File: src/rtl/dmem_ctrl_pkg.sv
// Shared definitions for the MEM-stage data memory access controller:
// op codes, FSM state encoding, access sizes and byte-enable constants.
package dmem_ctrl_pkg;

  localparam logic [3:0] OP_NONE = 4'b0000;
  localparam logic [3:0] OP_LB   = 4'b1000;
  localparam logic [3:0] OP_LH   = 4'b1001;
  localparam logic [3:0] OP_LW   = 4'b1010;
  localparam logic [3:0] OP_LBU  = 4'b1100;
  localparam logic [3:0] OP_LHU  = 4'b1101;
  localparam logic [3:0] OP_SB   = 4'b0101;
  localparam logic [3:0] OP_SH   = 4'b0110;
  localparam logic [3:0] OP_SW   = 4'b0111;

  typedef enum logic [1:0] {
    S_IDLE   = 2'd0,
    S_ACCESS = 2'd1,
    S_DONE   = 2'd2
  } state_e;

  localparam logic [1:0] SZ_BYTE = 2'd0;
  localparam logic [1:0] SZ_HALF = 2'd1;
  localparam logic [1:0] SZ_WORD = 2'd2;

  localparam logic [3:0] BE_NONE    = 4'b0000;
  localparam logic [3:0] BE_BYTE0   = 4'b0001;
  localparam logic [3:0] BE_HALF_LO = 4'b0011;
  localparam logic [3:0] BE_HALF_HI = 4'b1100;
  localparam logic [3:0] BE_WORD    = 4'b1111;

  function automatic logic op_is_load(input logic [3:0] op);
    case (op)
      OP_LB, OP_LH, OP_LW, OP_LBU, OP_LHU: return 1'b1;
      default:                             return 1'b0;
    endcase
  endfunction

  function automatic logic op_is_store(input logic [3:0] op);
    case (op)
      OP_SB, OP_SH, OP_SW: return 1'b1;
      default:             return 1'b0;
    endcase
  endfunction

  function automatic logic op_is_signed(input logic [3:0] op);
    case (op)
      OP_LB, OP_LH: return 1'b1;
      default:      return 1'b0;
    endcase
  endfunction

  function automatic logic [1:0] op_size(input logic [3:0] op);
    case (op)
      OP_LB, OP_LBU, OP_SB: return SZ_BYTE;
      OP_LH, OP_LHU, OP_SH: return SZ_HALF;
      default:              return SZ_WORD;
    endcase
  endfunction

  // Halves need addr[0]=0, words need addr[1:0]=0; bytes are always aligned.
  function automatic logic is_misaligned(input logic [1:0] size, input logic [1:0] addr_lo);
    case (size)
      SZ_HALF: return addr_lo[0];
      SZ_WORD: return (addr_lo != 2'b00);
      default: return 1'b0;
    endcase
  endfunction

endpackage

File: src/rtl/dmem_align.sv
// Combinational lane alignment: store replication plus byte enables, and load
// lane extraction plus sign/zero extension. Store and load paths are independent.
module dmem_align
  import dmem_ctrl_pkg::*;
(
  input  logic [3:0]  st_op_i,
  input  logic [1:0]  st_addr_i,
  input  logic [31:0] st_data_i,
  output logic [31:0] st_data_o,
  output logic [3:0]  st_byte_en_o,
  input  logic [3:0]  ld_op_i,
  input  logic [1:0]  ld_addr_i,
  input  logic [31:0] ld_rdata_i,
  output logic [31:0] ld_data_o
);

  logic [7:0]  ld_byte_s;
  logic [15:0] ld_half_s;

  // Replicate store data across lanes and build byte enables from size/offset.
  always_comb begin
    st_data_o    = st_data_i;
    st_byte_en_o = BE_NONE;
    if (op_is_store(st_op_i)) begin
      case (op_size(st_op_i))
        SZ_BYTE: begin
          st_data_o    = {4{st_data_i[7:0]}};
          st_byte_en_o = BE_BYTE0 << st_addr_i;
        end
        SZ_HALF: begin
          st_data_o    = {2{st_data_i[15:0]}};
          st_byte_en_o = st_addr_i[1] ? BE_HALF_HI : BE_HALF_LO;
        end
        default: begin
          st_data_o    = st_data_i;
          st_byte_en_o = BE_WORD;
        end
      endcase
    end else begin
      st_data_o    = st_data_i;
      st_byte_en_o = BE_NONE;
    end
  end

  // Pick the addressed byte and half-word lanes out of the returned word.
  always_comb begin
    case (ld_addr_i)
      2'd0:    ld_byte_s = ld_rdata_i[7:0];
      2'd1:    ld_byte_s = ld_rdata_i[15:8];
      2'd2:    ld_byte_s = ld_rdata_i[23:16];
      default: ld_byte_s = ld_rdata_i[31:24];
    endcase
    ld_half_s = ld_addr_i[1] ? ld_rdata_i[31:16] : ld_rdata_i[15:0];
  end

  // Extend the selected lane according to the load flavour.
  always_comb begin
    ld_data_o = 32'h0000_0000;
    if (op_is_load(ld_op_i)) begin
      case (op_size(ld_op_i))
        SZ_BYTE: ld_data_o = op_is_signed(ld_op_i) ? {{24{ld_byte_s[7]}}, ld_byte_s}
                                                   : {24'h00_0000, ld_byte_s};
        SZ_HALF: ld_data_o = op_is_signed(ld_op_i) ? {{16{ld_half_s[15]}}, ld_half_s}
                                                   : {16'h0000, ld_half_s};
        default: ld_data_o = ld_rdata_i;
      endcase
    end else begin
      ld_data_o = 32'h0000_0000;
    end
  end

endmodule

File: src/rtl/dmem_access_controller.sv
// MEM-stage sequencer: one request/response handshake per memory op with a
// bounded wait, a global pipeline stall, and registered memory-side outputs.
module dmem_access_controller
  import dmem_ctrl_pkg::*;
#(
  parameter int TIMEOUT_CYCLES = 255,
  parameter int CNT_W          = 8
) (
  input  logic        CLK,
  input  logic        RESET,
  input  logic [3:0]  READ_WRITE,
  input  logic [31:0] ALU_RESULT,
  input  logic [31:0] DATA2,
  input  logic [31:0] MEM_READDATA,
  input  logic        MEM_BUSYWAIT,
  output logic        MEM_READ,
  output logic        MEM_WRITE,
  output logic [31:0] MEM_ADDRESS,
  output logic [31:0] MEM_WRITEDATA,
  output logic [3:0]  MEM_BYTE_EN,
  output logic        BUSYWAIT,
  output logic [31:0] LOAD_DATA,
  output logic        MISALIGNED,
  output logic        ERROR
);

  state_e      state_q, state_d;
  logic [CNT_W-1:0] cnt_q, cnt_d;
  logic [3:0]  op_q, op_d;
  logic        is_ld_q, is_ld_d;
  logic [1:0]  addr_lo_q, addr_lo_d;
  logic        mem_read_q, mem_read_d, mem_write_q, mem_write_d;
  logic [31:0] mem_addr_q, mem_addr_d, mem_wdata_q, mem_wdata_d, load_data_q, load_data_d;
  logic [3:0]  mem_be_q, mem_be_d;
  logic        misaligned_q, misaligned_d, error_q, error_d;

  logic        rw_mem_op_s, misal_s, req_valid_s, timeout_s, busywait_s;
  logic [31:0] st_data_s, ld_data_s;
  logic [3:0]  st_be_s;

  assign rw_mem_op_s = op_is_load(READ_WRITE) | op_is_store(READ_WRITE);
  assign misal_s     = rw_mem_op_s & is_misaligned(op_size(READ_WRITE), ALU_RESULT[1:0]);
  assign req_valid_s = rw_mem_op_s & ~misal_s;
  assign timeout_s   = MEM_BUSYWAIT & (cnt_q == CNT_W'(TIMEOUT_CYCLES - 1));

  dmem_align u_align (
    .st_op_i      (READ_WRITE),
    .st_addr_i    (ALU_RESULT[1:0]),
    .st_data_i    (DATA2),
    .st_data_o    (st_data_s),
    .st_byte_en_o (st_be_s),
    .ld_op_i      (op_q),
    .ld_addr_i    (addr_lo_q),
    .ld_rdata_i   (MEM_READDATA),
    .ld_data_o    (ld_data_s)
  );

  // FSM state register.
  always_ff @(posedge CLK or negedge RESET) begin
    if (!RESET) state_q <= S_IDLE;
    else        state_q <= state_d;
  end

  // FSM next state: leave IDLE on a legal op, finish ACCESS on ready or timeout.
  always_comb begin
    state_d = state_q;
    case (state_q)
      S_IDLE:   state_d = req_valid_s ? S_ACCESS : S_IDLE;
      S_ACCESS: state_d = (!MEM_BUSYWAIT || timeout_s) ? S_DONE : S_ACCESS;
      S_DONE:   state_d = S_IDLE;
      default:  state_d = S_IDLE;
    endcase
  end

  // FSM outputs: stall and the next values of all registered outputs.
  always_comb begin
    busywait_s   = 1'b0;
    cnt_d        = cnt_q;
    op_d         = op_q;
    is_ld_d      = is_ld_q;
    addr_lo_d    = addr_lo_q;
    mem_read_d   = mem_read_q;
    mem_write_d  = mem_write_q;
    mem_addr_d   = mem_addr_q;
    mem_wdata_d  = mem_wdata_q;
    mem_be_d     = mem_be_q;
    load_data_d  = load_data_q;
    misaligned_d = 1'b0;
    error_d      = error_q;
    case (state_q)
      S_IDLE: begin
        if (req_valid_s) begin
          busywait_s  = 1'b1;
          cnt_d       = '0;
          op_d        = READ_WRITE;
          is_ld_d     = op_is_load(READ_WRITE);
          addr_lo_d   = ALU_RESULT[1:0];
          mem_read_d  = op_is_load(READ_WRITE);
          mem_write_d = op_is_store(READ_WRITE);
          mem_addr_d  = {ALU_RESULT[31:2], 2'b00};
          mem_wdata_d = st_data_s;
          mem_be_d    = st_be_s;
        end else if (misal_s) begin
          misaligned_d = 1'b1;
        end else begin
          misaligned_d = 1'b0;
        end
      end
      S_ACCESS: begin
        busywait_s = 1'b1;
        cnt_d      = cnt_q + CNT_W'(1);
        if (!MEM_BUSYWAIT) begin
          mem_read_d  = 1'b0;
          mem_write_d = 1'b0;
          load_data_d = is_ld_q ? ld_data_s : load_data_q;
        end else if (timeout_s) begin
          mem_read_d  = 1'b0;
          mem_write_d = 1'b0;
          load_data_d = 32'h0000_0000;
          error_d     = 1'b1;
        end else begin
          mem_read_d  = mem_read_q;
          mem_write_d = mem_write_q;
        end
      end
      S_DONE:  busywait_s = 1'b0;
      default: busywait_s = 1'b0;
    endcase
  end

  // Datapath and output registers; reset abandons any access in flight.
  always_ff @(posedge CLK or negedge RESET) begin
    if (!RESET) begin
      cnt_q        <= '0;
      op_q         <= OP_NONE;
      is_ld_q      <= 1'b0;
      addr_lo_q    <= 2'b00;
      mem_read_q   <= 1'b0;
      mem_write_q  <= 1'b0;
      mem_addr_q   <= 32'h0000_0000;
      mem_wdata_q  <= 32'h0000_0000;
      mem_be_q     <= BE_NONE;
      load_data_q  <= 32'h0000_0000;
      misaligned_q <= 1'b0;
      error_q      <= 1'b0;
    end else begin
      cnt_q        <= cnt_d;
      op_q         <= op_d;
      is_ld_q      <= is_ld_d;
      addr_lo_q    <= addr_lo_d;
      mem_read_q   <= mem_read_d;
      mem_write_q  <= mem_write_d;
      mem_addr_q   <= mem_addr_d;
      mem_wdata_q  <= mem_wdata_d;
      mem_be_q     <= mem_be_d;
      load_data_q  <= load_data_d;
      misaligned_q <= misaligned_d;
      error_q      <= error_d;
    end
  end

  // The stall is released while reset is held so a held op cannot freeze the pipe.
  assign BUSYWAIT      = RESET & busywait_s;
  assign MEM_READ      = mem_read_q;
  assign MEM_WRITE     = mem_write_q;
  assign MEM_ADDRESS   = mem_addr_q;
  assign MEM_WRITEDATA = mem_wdata_q;
  assign MEM_BYTE_EN   = mem_be_q;
  assign LOAD_DATA     = load_data_q;
  assign MISALIGNED    = misaligned_q;
  assign ERROR         = error_q;

endmodule

File: config.mk
export PLATFORM = asap7
export DESIGN_NAME = dmem_access_controller
export DESIGN_NICKNAME = d
export VERILOG_FILES = /design/src/rtl/dmem_ctrl_pkg.sv /design/src/rtl/dmem_align.sv /design/src/rtl/dmem_access_controller.sv
export SDC_FILE = /design/constraint.sdc
export NUM_CORES = 1
export LEC_CHECK = 0
export BUFFER_PORTS_ARGS = -buffer_cell BUFx2_ASAP7_75t_R
export CORE_ASPECT_RATIO = 1.4
export CORE_MARGIN = 1.2
export CORE_UTILIZATION = 49
export CORNER = TC
export CTS_CLUSTER_DIAMETER = 25
export DETAILED_ROUTE_END_ITERATION = 12
export PLACE_DENSITY = 0.75
export SLEW_MARGIN = 10
export SYNTH_ARGS = -nofsm -noshare
export SYNTH_HDL_FRONTEND = slang
export SYNTH_HIERARCHICAL = 1
export SYNTH_MINIMUM_KEEP_SIZE = 0
export SYNTH_SLANG_ARGS = --single-unit
File: constraint.sdc
# times in ps, capacitances in fF
create_clock -name CLK -period 310 [get_ports CLK]
set_input_delay 62 -clock CLK [delete_from_list [all_inputs] [get_ports CLK]]
set_output_delay 62 -clock CLK [all_outputs]
set_load 1 [all_outputs]
=== After elaboration in Yosys (flattened, before gate mapping) ===
Cells that the tools add are included.

* Bits of input ports: 103
* Word-level logic and storage cells: 112
* Bits in registers: 119
* Output and inout port bits: 105

* Add/subtract/negate cells: 1
* Shifts and indexed selects: 1
* Muxes and demuxes: 43
* Equality and inequality tests: 26
* Reductions and logical operators: 22
* Bitwise logic cells: 6

{| class="wikitable"
|+ Operator list
! kind !! count
|-
| two-way mux 32 bit || 7
|-
| one-hot mux 32 bit (2 select lines) || 2
|-
| == test 4 bit (second input constant) || 10
|-
| one-hot mux 8 bit (3 select lines) || 1
|-
| == test 4 x 3 -> 1 bit (second input constant) || 5
|-
| two-way mux 1 bit || 17
|-
| two-way mux 16 bit || 1
|-
| one-hot mux 8 bit (2 select lines) || 1
|-
| OR reduction 3 bit || 5
|-
| one-hot mux 2 bit (2 select lines) || 3
|-
| == test 2 x 1 -> 1 bit (second input constant) || 5
|-
| OR reduction 5 bit || 2
|-
| AND reduction 3 bit || 3
|-
| adder 8 x 1 -> 8 bit (second input constant) || 1
|-
| == test 8 bit (second input constant) || 1
|-
| logical NOT 2 bit || 4
|-
| two-way mux 4 bit || 2
|-
| two-way mux 8 bit || 1
|-
| one-hot mux 1 bit (2 select lines) || 4
|-
| one-hot mux 4 bit (2 select lines) || 1
|-
| two-way mux 2 bit || 3
|-
| nonzero test 2 bit || 3
|-
| bitwise AND 1 bit || 4
|-
| == test 2 bit (second input constant) || 2
|-
| 10 further kinds || 11
|}

=== Longest topological paths before layout ===
Gate-level depths: netlist of the first run.

* Depth after elaboration: 12
* Gate-level depth with buffers: 8

=== By module ===
Netlist of the first run, hierarchy kept.

{| class="wikitable"
|+ By module, submodules not included
! module !! area each (sq um) !! cells an instance !! instances !! sequential area each (sq um)
|-
| dmem_access_controller || 85.614 || 535 || 1 || 45.111
|-
| dmem_align || 22.176 || 201 || 1 || 0.000
|}

=== Worst setup path before layout of the first run ===
Ideal clock, no wire load.

* Path kind: input to output
* Start point: input port READ_WRITE[3]
* End point: output port BUSYWAIT
* Path buffers: 1
* Arrival time: 241.6 ps
* Stages on the path: 6
* Data required time: 248.0 ps
* Slack: 6.4 ps
* Path through: INVx1 -> OR3x1 -> OA211x2 -> BUFx2 -> AOI21x1 -> OA21x2

* Word-level cells in the longest chain between the ends: 11

{| class="wikitable"
|+ Ends and longest elaborated chain
! what !! line !! source
|-
| start, declared || dmem_access_controller.sv:11 || <nowiki>input logic [3:0] READ_WRITE,</nowiki>
|-
| == test 4 bit / == test 4 x 3 -> 1 bit (equally long branches) || dmem_ctrl_pkg.sv:32, dmem_ctrl_pkg.sv:53, dmem_ctrl_pkg.sv:39 ||
|-
| OR reduction 3 bit || dmem_ctrl_pkg.sv:53 || <nowiki>case (op)</nowiki>
|-
| one-hot mux 2 bit (2 select lines) || dmem_ctrl_pkg.sv:53 ||
|-
| == test 2 bit / == test 2 x 1 -> 1 bit (equally long branches) || dmem_ctrl_pkg.sv:62 || <nowiki>case (size)</nowiki>
|-
| one-hot mux 1 bit (2 select lines) || dmem_ctrl_pkg.sv:62 ||
|-
| bitwise AND 1 bit || dmem_access_controller.sv:42 || <nowiki>assign misal_s = rw_mem_op_s & is_misaligned(op_size(READ_WRITE), ALU_RESULT[1:0]);</nowiki>
|-
| inverter 1 bit || dmem_access_controller.sv:43 || <nowiki>assign req_valid_s = rw_mem_op_s & ~misal_s;</nowiki>
|-
| bitwise AND 1 bit (*) || dmem_access_controller.sv:43 ||
|-
| two-way mux 1 bit (*) || dmem_access_controller.sv:92 || <nowiki>if (req_valid_s) begin</nowiki>
|-
| one-hot mux 1 bit (2 select lines) (*) || dmem_access_controller.sv:90 || <nowiki>case (state_q)</nowiki>
|-
| bitwise AND 1 bit (*) || dmem_access_controller.sv:163 || <nowiki>assign BUSYWAIT = RESET & busywait_s;</nowiki>
|-
| end, declared || dmem_access_controller.sv:21 || <nowiki>output logic BUSYWAIT,</nowiki>
|}

Mark *: on every way between the ends. The rest lies on a longest branch, timed or not.

=== Worst setup path after layout of the first run ===
* Start point: register state_q[0]
* End point: output port BUSYWAIT

* Word-level cells in the longest chain between the ends: 3

{| class="wikitable"
|+ Ends and longest elaborated chain
! what !! line !! source
|-
| start, declared || dmem_access_controller.sv:27 || <nowiki>state_e state_q, state_d;</nowiki>
|-
| start signal, assigned || dmem_access_controller.sv:61 || <nowiki>else state_q <= state_d;</nowiki>
|-
| == test 2 x 1 -> 1 bit / logical NOT 2 bit (equally long branches) || dmem_access_controller.sv:90 ||
|-
| one-hot mux 1 bit (2 select lines) (*) || dmem_access_controller.sv:90 ||
|-
| bitwise AND 1 bit (*) || dmem_access_controller.sv:163 ||
|}

Marks and branches as above.

==> impl_metrics.yaml, run 1 <==
status:
  status: "finished with violations"
  violations: "negative setup slack"
clocking:
  clk_latency_ps: 84
  cts-htree-levels: 4
  cts-buffers-inserted: 17
  cts_root_buffer: "BUFx4"
  cts_sinks: 119
  cts.clk_slew.worst_paths_ps: 15
  cts_buffer_depth: 2
  cts_tree: "done"
setup_path:
  cpMaxStageDelayCell: "DFFASRHQNx1"
  reg2reg_slack_ps: 8
  timing.rr.start: "cnt_q[4]$_DFFE_PN0P_"
  path_cells: "AND2x2 > OAI21x1 > AOI21x1 > OA21x2 > BUFx3"
  path_max_fanout: 2
  critical_path_class: "reg -> out"
  setup.worst_path.end_class: "primary output"
  r2r-end: "LOAD_DATA[9]$_DFFE_PN0P_"
  critPathTopFamily: "compound AO/OA/AOI/OAI gates"
  cp_slowest_stage_delay_ps: 61
  worst-path-buf-inv: 1
  arrival_ps: 253
  rr_worst_depth: 6
  cp.required_ps: 248
  cp-start-kind: "flop"
drt:
  ant_nets: 0
  dr.first_iter.drc_count: 334
  routed_wl_mm: 2.70
  drc: 0
  wl_per_cell_um: 2.19
  routed-via-count: 8804
  drt_pass1_iterations: 4
  viasPerCell: 7.15
sta:
  setup_slack_ps: -4.64
  relSlewSlack_pct: 61.1
  drv_slew: 0
  rsz0062_at_grt: "true"
  finalCritPeriodShare_pct: 101
  tightest_slew_ps: 125
  timing_hold_violations_final: 0
  skew_ps: 4.83
  final.setup.tns_ps: -4.64
  report.final.setup_viol: 1
  fmax_mhz: 3180
  min_period_ps: 315
placed_design:
  port_buffers: 205
  gp_congestion: 0.580
  dp_hpwl_mm: 1.99
pwr:
  peakVddDrop_mv: 4.34
  pwr_density_cell_mw_per_mm2: 14900
  leakage_nw: 98.3
final_layout:
  final_cell_mix: "BUFx2, INVx1, DFFASRHQNx1, TIEHIx1, AOI21x1"
  insertedDiodeCount: 0
  drive_above_1_share_pct: 39.1
  area_delta_synth_final_pct: 29.1
  fin_nets: 1194
  final_common_cell: "BUFx2"
  n_fill_cell: 1155
  fin_util_pct: 64.6
logic_synthesis:
  syn_area_um2: 108
  syn_area_per_cell_um2: 0.146
  netlist_top_cells_area: "DFFASRHQNx1, AOI211x1, AOI21x1, INVx1, AO32x1"
  ys_seq_area_share_pct: 41.9
  synth_largest_type_area_fraction_pct: 41.9
  synth_top_flop_cell: "DFFASRHQNx1"
  synth_seq_cells: 119
  yosysWarnings: 33
  syn-instance-count: 736
  ys_types: 33
  yosysTopAreaCell: "DFFASRHQNx1"
  ys_async_sr_fraction_pct: 100
flow_run:
  cap_violations: 0
global_routing:
  grt_max_degree: 120
  grt_pass1_vias: 8071
  grtUsageTotal_pct: 11.0
  overflow: 0
  grt_pass1_wl_mm: 4.17
floorplanning:
  core-area_um2: 216
  initial_utilization_pct: 50.0
  ioPinCount: 208
  die_area_um2: 298
  fp.dieH_um: 19.9
  row_count: 64
  die_x_um: 14.9
min_path:
  hold-path-endpoint: "MEM_WRITEDATA[3]$_DFFE_PN0P_"
  hold_start: "DATA2[3]"
  hp-class: "in -> reg"
  min_path_cells: 3
-- power breakdown --
part           switching (mW)  internal (mW)  leakage, nW
Combinational           0.437          0.396         70.2
Sequential              0.106          0.626         20.6
Clock                   0.191          0.321         7.48
Total                   0.734           1.34         98.3
-- area by class of cell --
| class | count | area [um2] | share of cell area (%) |
|---|---|---|---|
| Clock buffer | 27 | 4.87 | 3.50 |
| Clock inverter | 5 | 0.394 | 0.283 |
| Inverter | 133 | 5.86 | 4.21 |
| Multi-Input combinational cell | 411 | 51.1 | 36.7 |
| Sequential cell | 119 | 45.1 | 32.4 |
| Tap cell | 128 | 3.73 | 2.68 |
| Tie cell | 121 | 5.29 | 3.80 |
| Timing Repair Buffer | 288 | 22.8 | 16.4 |
-- per-stage QoR --
stage / area, um2 / hold slack (ps) / cells / worst slack [ps] / power (mW)
5_1_grt: 139 / 0.723 / 1232 / -15.0 / 2.15
3_5_place_dp: 131 / 56.3 / 1161 / 2.54 / 1.56
4_1_cts: 138 / 0.0538 / 1226 / -6.48 / 2.08
3_3_place_gp: 131 / 55.8 / 1161 / 5.09 / 1.55
2_1_floorplan: 113 / 40.8 / 855 / 6.44 / 1.29
6_report: 139 / 2.05 / 1232 / -4.64 / 2.08
-- worst reg2reg max path: cells and delay by family (launching register included) --
kind            cells  stage delay, ps
simple gates        3             130
buf+inv             1              25
compound gates      2              70
flops               1              69
-- timing repair --
action | 4_1_cts | 5_1_grt
setup endpoints to repair | 1 | 23
pin swaps | 2 | 3
hold endpoints to repair | 31 | 12
gates resized for setup | 2 | 0
setup buffers | 2 | 4
hold buffers | 31 | 1
-- flip-flops by register name, indices dropped and copies added, names as in the netlist --
name           cells
MISALIGNED         1
MEM_WRITEDATA     32
MEM_BYTE_EN        4
ERROR              1
MEM_WRITE          1
cnt_q              8
is_ld_q            1
state_q            2
MEM_READ           1
addr_lo_q          2
LOAD_DATA         32
MEM_ADDRESS       30
op_q               4
-- per-layer routing --
metal | global-route usage [%] | wire length, um
M7 | 0 | 0
M5 | 3.78 | 134
M6 | 0 | 0
M4 | 3.93 | 292
M3 | 23.5 | 1410
M2 | 22.2 | 863
-- how the worst max path moves through the flow --
stage                               from               endpoint  cells after the start
finish              state_q[0]$_DFF_PN0_               BUSYWAIT                      5
global route        state_q[0]$_DFF_PN0_               BUSYWAIT                      5
CTS                 state_q[1]$_DFF_PN0_               BUSYWAIT                      5
detailed placement         READ_WRITE[2]  MEM_WRITE$_DFFE_PN0P_                      7
global placement           READ_WRITE[2]  MEM_WRITE$_DFFE_PN0P_                      7
floorplan                  READ_WRITE[3]               BUSYWAIT                      6
-- cell families (layout without fill, tap and decap cells) --
family,Yosys count,count (layout),share of synthesized area (%)
flip-flops,119,119,41.9
other,2,121,0.0812
AO/OA/AOI/OAI,313,313,39.1
buffers and inverters,204,453,10.7
XOR/XNOR,1,1,0.149
AND/OR/NAND/NOR,97,97,8.12
-- synth_stat cells (all sizes together), types with 6 or more instances --
cell type	number
AND2	45
AND4	11
AO32	49
AOI21	72
NAND2	6
OA211	16
OA31	14
AOI211	70
DFFASRHQN	119
AO22	24
OAI21	8
BUF	71
INV	133
AND3	14
AO222	8
AO21	40
NOR2	6
(Power assumes the default switching activity.)
==> run 2: changes to the inputs <==
CELL_PAD_IN_SITES_DETAIL_PLACEMENT = 0   (was default)
CELL_PAD_IN_SITES_GLOBAL_PLACEMENT = 2   (was default)
CORE_UTILIZATION = 36   (was 49)
PLACE_DENSITY = default   (was 0.75)
PLACE_DENSITY_LB_ADDON = 0.1   (was default)
==> run 2 against run 1 <==
- the flow still finishes with violations (negative setup slack)
- die area increased by 31%
- sequential share of layout area decreased by 0.074 points
- clock power down 4.7%
- flip-flop and latch count unchanged
- critical endpoint unchanged
- register-to-register slack worse by 2 ps
- sequential power is essentially flat
- routed wire length rose by 10%
- critical path type unchanged
- non-clock buffer count grew 1
==> impl_metrics.yaml, run 2 (synthesis results as in run 1) <==
status:
  status: "finished with violations"
  violations: "negative setup slack"
drt:
  drc: 0
  wl_m2_mm: 1.05
  dr.max_layer_used: "M5"
  dr_wl_m3_mm: 1.56
  viasPerCell: 6.79
  wl_per_cell_um: 2.37
  ant_nets: 0
  route.m4.wl_um: 269
  drt_pass1_iterations: 4
  routed_wl_mm: 2.98
  dr.first_iter.drc_count: 226
  routed-via-count: 8524
sta:
  report.final.setup_viol: 1
  tightest_slew_ps: 229
  rsz0062_at_grt: "true"
  drv_slew: 0
  min_period_ps: 317
  fmax_mhz: 3150
  finalCritPeriodShare_pct: 102
  skew_ps: 5.74
  timing_hold_violations_final: 0
  relSlewSlack_pct: 28.5
  setup_slack_ps: -7.29
setup_path:
  cp-start-kind: "flop"
  rr_worst_depth: 6
  path_cells: "AND2x2 > OAI21x1 > AOI21x1 > OA21x2 > BUFx3"
  cp_slowest_stage_delay_ps: 61
  cp.required_ps: 248
  arrival_ps: 255
  critical_path_class: "reg -> out"
  path_max_fanout: 2
  cpMaxStageDelayCell: "DFFASRHQNx1"
  setup.worst_path.end_class: "primary output"
pwr:
  p_sw_share_pct: 37.2
  power.switching_mw: 0.766
  leakage_nw: 97.8
  power_frac_seq_pct: 35.4
  pwr_density_cell_mw_per_mm2: 14800
  total_power_mw: 2.06
  peakVddDrop_mv: 3.92
  p_int_mw: 1.29
  pwr-share-comb_pct: 40.9
  pwr-share-clk_pct: 23.7
floorplanning:
  ioPinCount: 208
  row_count: 75
  fp.dieH_um: 22.9
  die_area_um2: 389
  die_x_um: 17.0
  core-area_um2: 295
  initial_utilization_pct: 36.5
placed_design:
  pre_cts_slack_ps: 0.543
  port_buffers: 205
  dp_hpwl_mm: 2.21
  gp_congestion: 0.541
global_routing:
  grtUsageTotal_pct: 9.27
  grt_pass1_wl_mm: 4.49
  grt_pass1_vias: 8009
  overflow: 0
  grt_max_degree: 120
min_path:
  hp-class: "in -> reg"
  min_path_cells: 3
final_layout:
  fin_nets: 1195
  insertedDiodeCount: 0
  final_cell_mix: "BUFx2, INVx1, DFFASRHQNx1, TIEHIx1, AOI21x1"
  final_common_cell: "BUFx2"
  area_delta_synth_final_pct: 29.4
  drive_above_1_share_pct: 39.2
clocking:
  cts_buffer_depth: 2
  cts.clk_slew.worst_paths_ps: 16
  cts-htree-levels: 4
  cts_tree: "done"
  clk_latency_ps: 86
  cts_root_buffer: "BUFx4"
  cts_sinks: 119
  cts-buffers-inserted: 17
flow_run:
  cap_violations: 0
-- run 2: worst paths after layout --
kind / end / start / slack, ps
hold / removal: MEM_WRITEDATA[1]$_DFFE_PN0P_ / DATA2[1] / 5
setup reg to reg: LOAD_DATA[29]$_DFFE_PN0P_ / cnt_q[2]$_DFFE_PN0P_ / 6
setup / recovery: BUSYWAIT / state_q[1]$_DFF_PN0_ / -7
max in group asynchronous: MEM_ADDRESS[4]$_DFFE_PN0P_ / RESET / 210
hold reg to reg: ERROR$_DFFE_PN0P_ / ERROR$_DFFE_PN0P_ / 55
min in group asynchronous: cnt_q[6]$_DFFE_PN0P_ / RESET / 19
-- run 2: through the flow --
step                      area [um2]  util [%]  setup TNS [ps]  hold slack, ps  instances
after global routing             140      47.2           -20.2           0.141       1255
after detailed placement         132      44.6               0            55.8       1184
after floorplan                  113         -               0            40.8        855
final                            140      47.2           -7.29            4.87       1255
after CTS                        139      47.2           -11.5           0.176       1252
after global placement           132      44.6               0            55.4       1184
-- run 2: timing repair --
action	CTS	global route
pin swaps	2	0
endpoints found under the hold margin	35	2
setup buffers	1	1
hold buffers	35	2
setup endpoints to repair	1	9
resized for setup	3	0
-- run 2: power groups by stage --
stage / Clock, mW / Combinational, mW / Sequential, mW
4_1_cts: 0.497 / 0.850 / 0.731
3_3_place_gp: 0 / 0.836 / 0.739
6_report: 0.488 / 0.841 / 0.729
3_5_place_dp: 0 / 0.840 / 0.739
2_1_floorplan: 0 / 0.565 / 0.727
5_1_grt: 0.511 / 0.893 / 0.740
-- run 2: critical path, delay by kind of cell, from the launching register on --
family	cells	cell delay [ps]
AO/OA/AOI/OAI	3	63
AND/OR/NAND/NOR	1	27
buffers and inverters	1	17
flip-flops	1	61
-- run 2: cell type report --
class | count | area [um2]
multi-input combinational | 411 | 51.2
clock inverter | 13 | 1.18
sequential | 119 | 45.1
tie | 121 | 5.29
inverter | 133 | 5.86
fill | 1681 | 156
clock buffer | 19 | 3.75
timing repair buffer | 289 | 22.8
tap | 150 | 4.37
-- run 2: per-layer routing --
layer  global-route usage [%]  up-vias
M7                          0        -
M6                          0        0
M5                       2.77        0
M4                       4.02      106
M3                       19.6      417
M2                       18.7     4771
M1                          -     3230
==> run 3: changes to the inputs <==
==> constraint.sdc (replaced) <==
# times in ps, capacitances in fF
create_clock -name CLK -period 310 [get_ports CLK]
set_input_delay 62 -clock CLK [delete_from_list [all_inputs] [get_ports CLK]]
set_output_delay 62 -clock CLK [all_outputs]
set_load 5 [all_outputs]
==> run 3 against run 2 <==
- highest routed layer unchanged
- global-route usage grew 0.22 points
- the flow still finishes with violations (negative setup slack)
- design area grew 0.73%
- critical path type unchanged
- utilization grew 0.35 points
- register-to-register slack gained 5 ps
- non-clock buffer count grew 6
==> impl_metrics.yaml, run 3 (synthesis results as in run 1) <==
sta:
  drv_slew: 0
  finalCritPeriodShare_pct: 103
  timing_hold_violations_final: 0
  relSlewSlack_pct: 25.6
  setup_slack_ps: -8.30
  whs_ps: 4.46
  fmax_mhz: 3140
  min_period_ps: 318
  skew_ps: 4.57
  rsz0062_at_grt: "true"
  tightest_slew_ps: 238
  report.final.setup_viol: 1
placed_design:
  gp_congestion: 0.570
  port_buffers: 205
  pre_cts_slack_ps: 0.274
  dp_hpwl_mm: 2.31
final_layout:
  multi_input_area_um2: 51.2
  area_delta_synth_final_pct: 30.4
  n_fill_cell: 1711
  fin_nets: 1201
  insertedDiodeCount: 0
  drive_above_1_share_pct: 39.5
  final_common_cell: "BUFx2"
  final_cell_mix: "BUFx2, INVx1, DFFASRHQNx1, TIEHIx1, AOI21x1"
  regArea_um2: 45.1
setup_path:
  critical_path_class: "reg -> out"
  path_max_fanout: 2
  cp-start-kind: "flop"
  setup.worst_path.end_class: "primary output"
  rr_worst_depth: 6
  cp.required_ps: 248
  arrival_ps: 256
  reg2reg_slack_ps: 11
clocking:
  cts_buffer_depth: 2
  cts_tree: "done"
  cts.clk_slew.worst_paths_ps: 14
  cts_root_buffer: "BUFx4"
  cts-htree-levels: 4
  cts-buffers-inserted: 17
  cts_sinks: 119
  clk_latency_ps: 85
drt:
  drt_pass1_iterations: 4
  wl_per_cell_um: 2.40
  dr.first_iter.drc_count: 191
  routed_wl_mm: 3.03
  viasPerCell: 6.79
  ant_nets: 0
  routed-via-count: 8552
  drc: 0
global_routing:
  grt_pass1_vias: 8205
  grtUsageTotal_pct: 9.49
  grt_max_degree: 65
  overflow: 0
  grt_pass1_wl_mm: 4.61
min_path:
  min_path_cells: 3
  hp-class: "in -> reg"
floorplanning:
  die_x_um: 17.0
  initial_utilization_pct: 36.5
  row_count: 75
  ioPinCount: 208
  die_area_um2: 389
  core-area_um2: 295
  fp.dieH_um: 22.9
flow_run:
  cap_violations: 0
pwr:
  pwr_density_cell_mw_per_mm2: 16600
  leakage_nw: 99.4
  peakVddDrop_mv: 3.85
status:
  violations: "negative setup slack"
  status: "finished with violations"
==> run 3: layout make-up <==
class	instances	area share (%)
Sequential cell	119	32.1
Multi-Input combinational cell	411	36.4
Tap cell	150	3.11
Tie cell	121	3.77
Clock inverter	4	0.218
Timing Repair Buffer	295	16.5
Clock buffer	27	3.72
Inverter	133	4.17
==> run 3: per-stage QoR <==
stage	total power [mW]	utilization [%]	TNS, ps	area [um2]	std cells
finish	2.34	47.6	-8.30	141	1260
global route	2.43	47.6	-25.6	141	1260
CTS	2.36	47.5	-17.3	140	1258
detailed placement	1.81	44.8	0	132	1193
global placement	1.80	44.8	0	132	1193
floorplan	1.51	-	0	113	855
==> run 3: worst max-delay path, cell delays in order (launching register included) <==
cell and delay, ps:
DFFASRHQNx1 63, AND2x2 30, OAI21x1 11, AOI21x1 17, OA21x2 29, BUFx6f 20
==> run 3: metal layers <==
metal	wire (um)	up-vias	global-route usage, %
M5	122	0	3.41
M3	1620	434	20.6
M6	0	0	0
M7	0	-	0
M4	277	116	3.85
M2	1010	4761	18.2
M1	-	3241	-
==> run 3: path summary, 6_finish.rpt <==
check	startpoint	to
worst max-delay path	state_q[0]$_DFF_PN0_	BUSYWAIT
worst min register to register	ERROR$_DFFE_PN0P_	ERROR$_DFFE_PN0P_
worst max register to register	cnt_q[1]$_DFFE_PN0P_	LOAD_DATA[20]$_DFFE_PN0P_
worst min-delay path	DATA2[3]	MEM_WRITEDATA[3]$_DFFE_PN0P_
max in group asynchronous	RESET	MEM_ADDRESS[30]$_DFFE_PN0P_
min in group asynchronous	RESET	cnt_q[0]$_DFFE_PN0P_
==> run 3: report_power, final <==
| part | internal (mW) | switching (mW) |
|---|---|---|
| logic | 0.405 | 0.663 |
| registers | 0.626 | 0.103 |
| clock network | 0.348 | 0.190 |
==> run 3: timing repair <==
action	CTS	global route
gates resized for setup	5	0
hold buffers	33	0
endpoints found under the setup margin	1	17
pin swaps	2	2
setup buffers	1	2
hold endpoints to repair	33	0
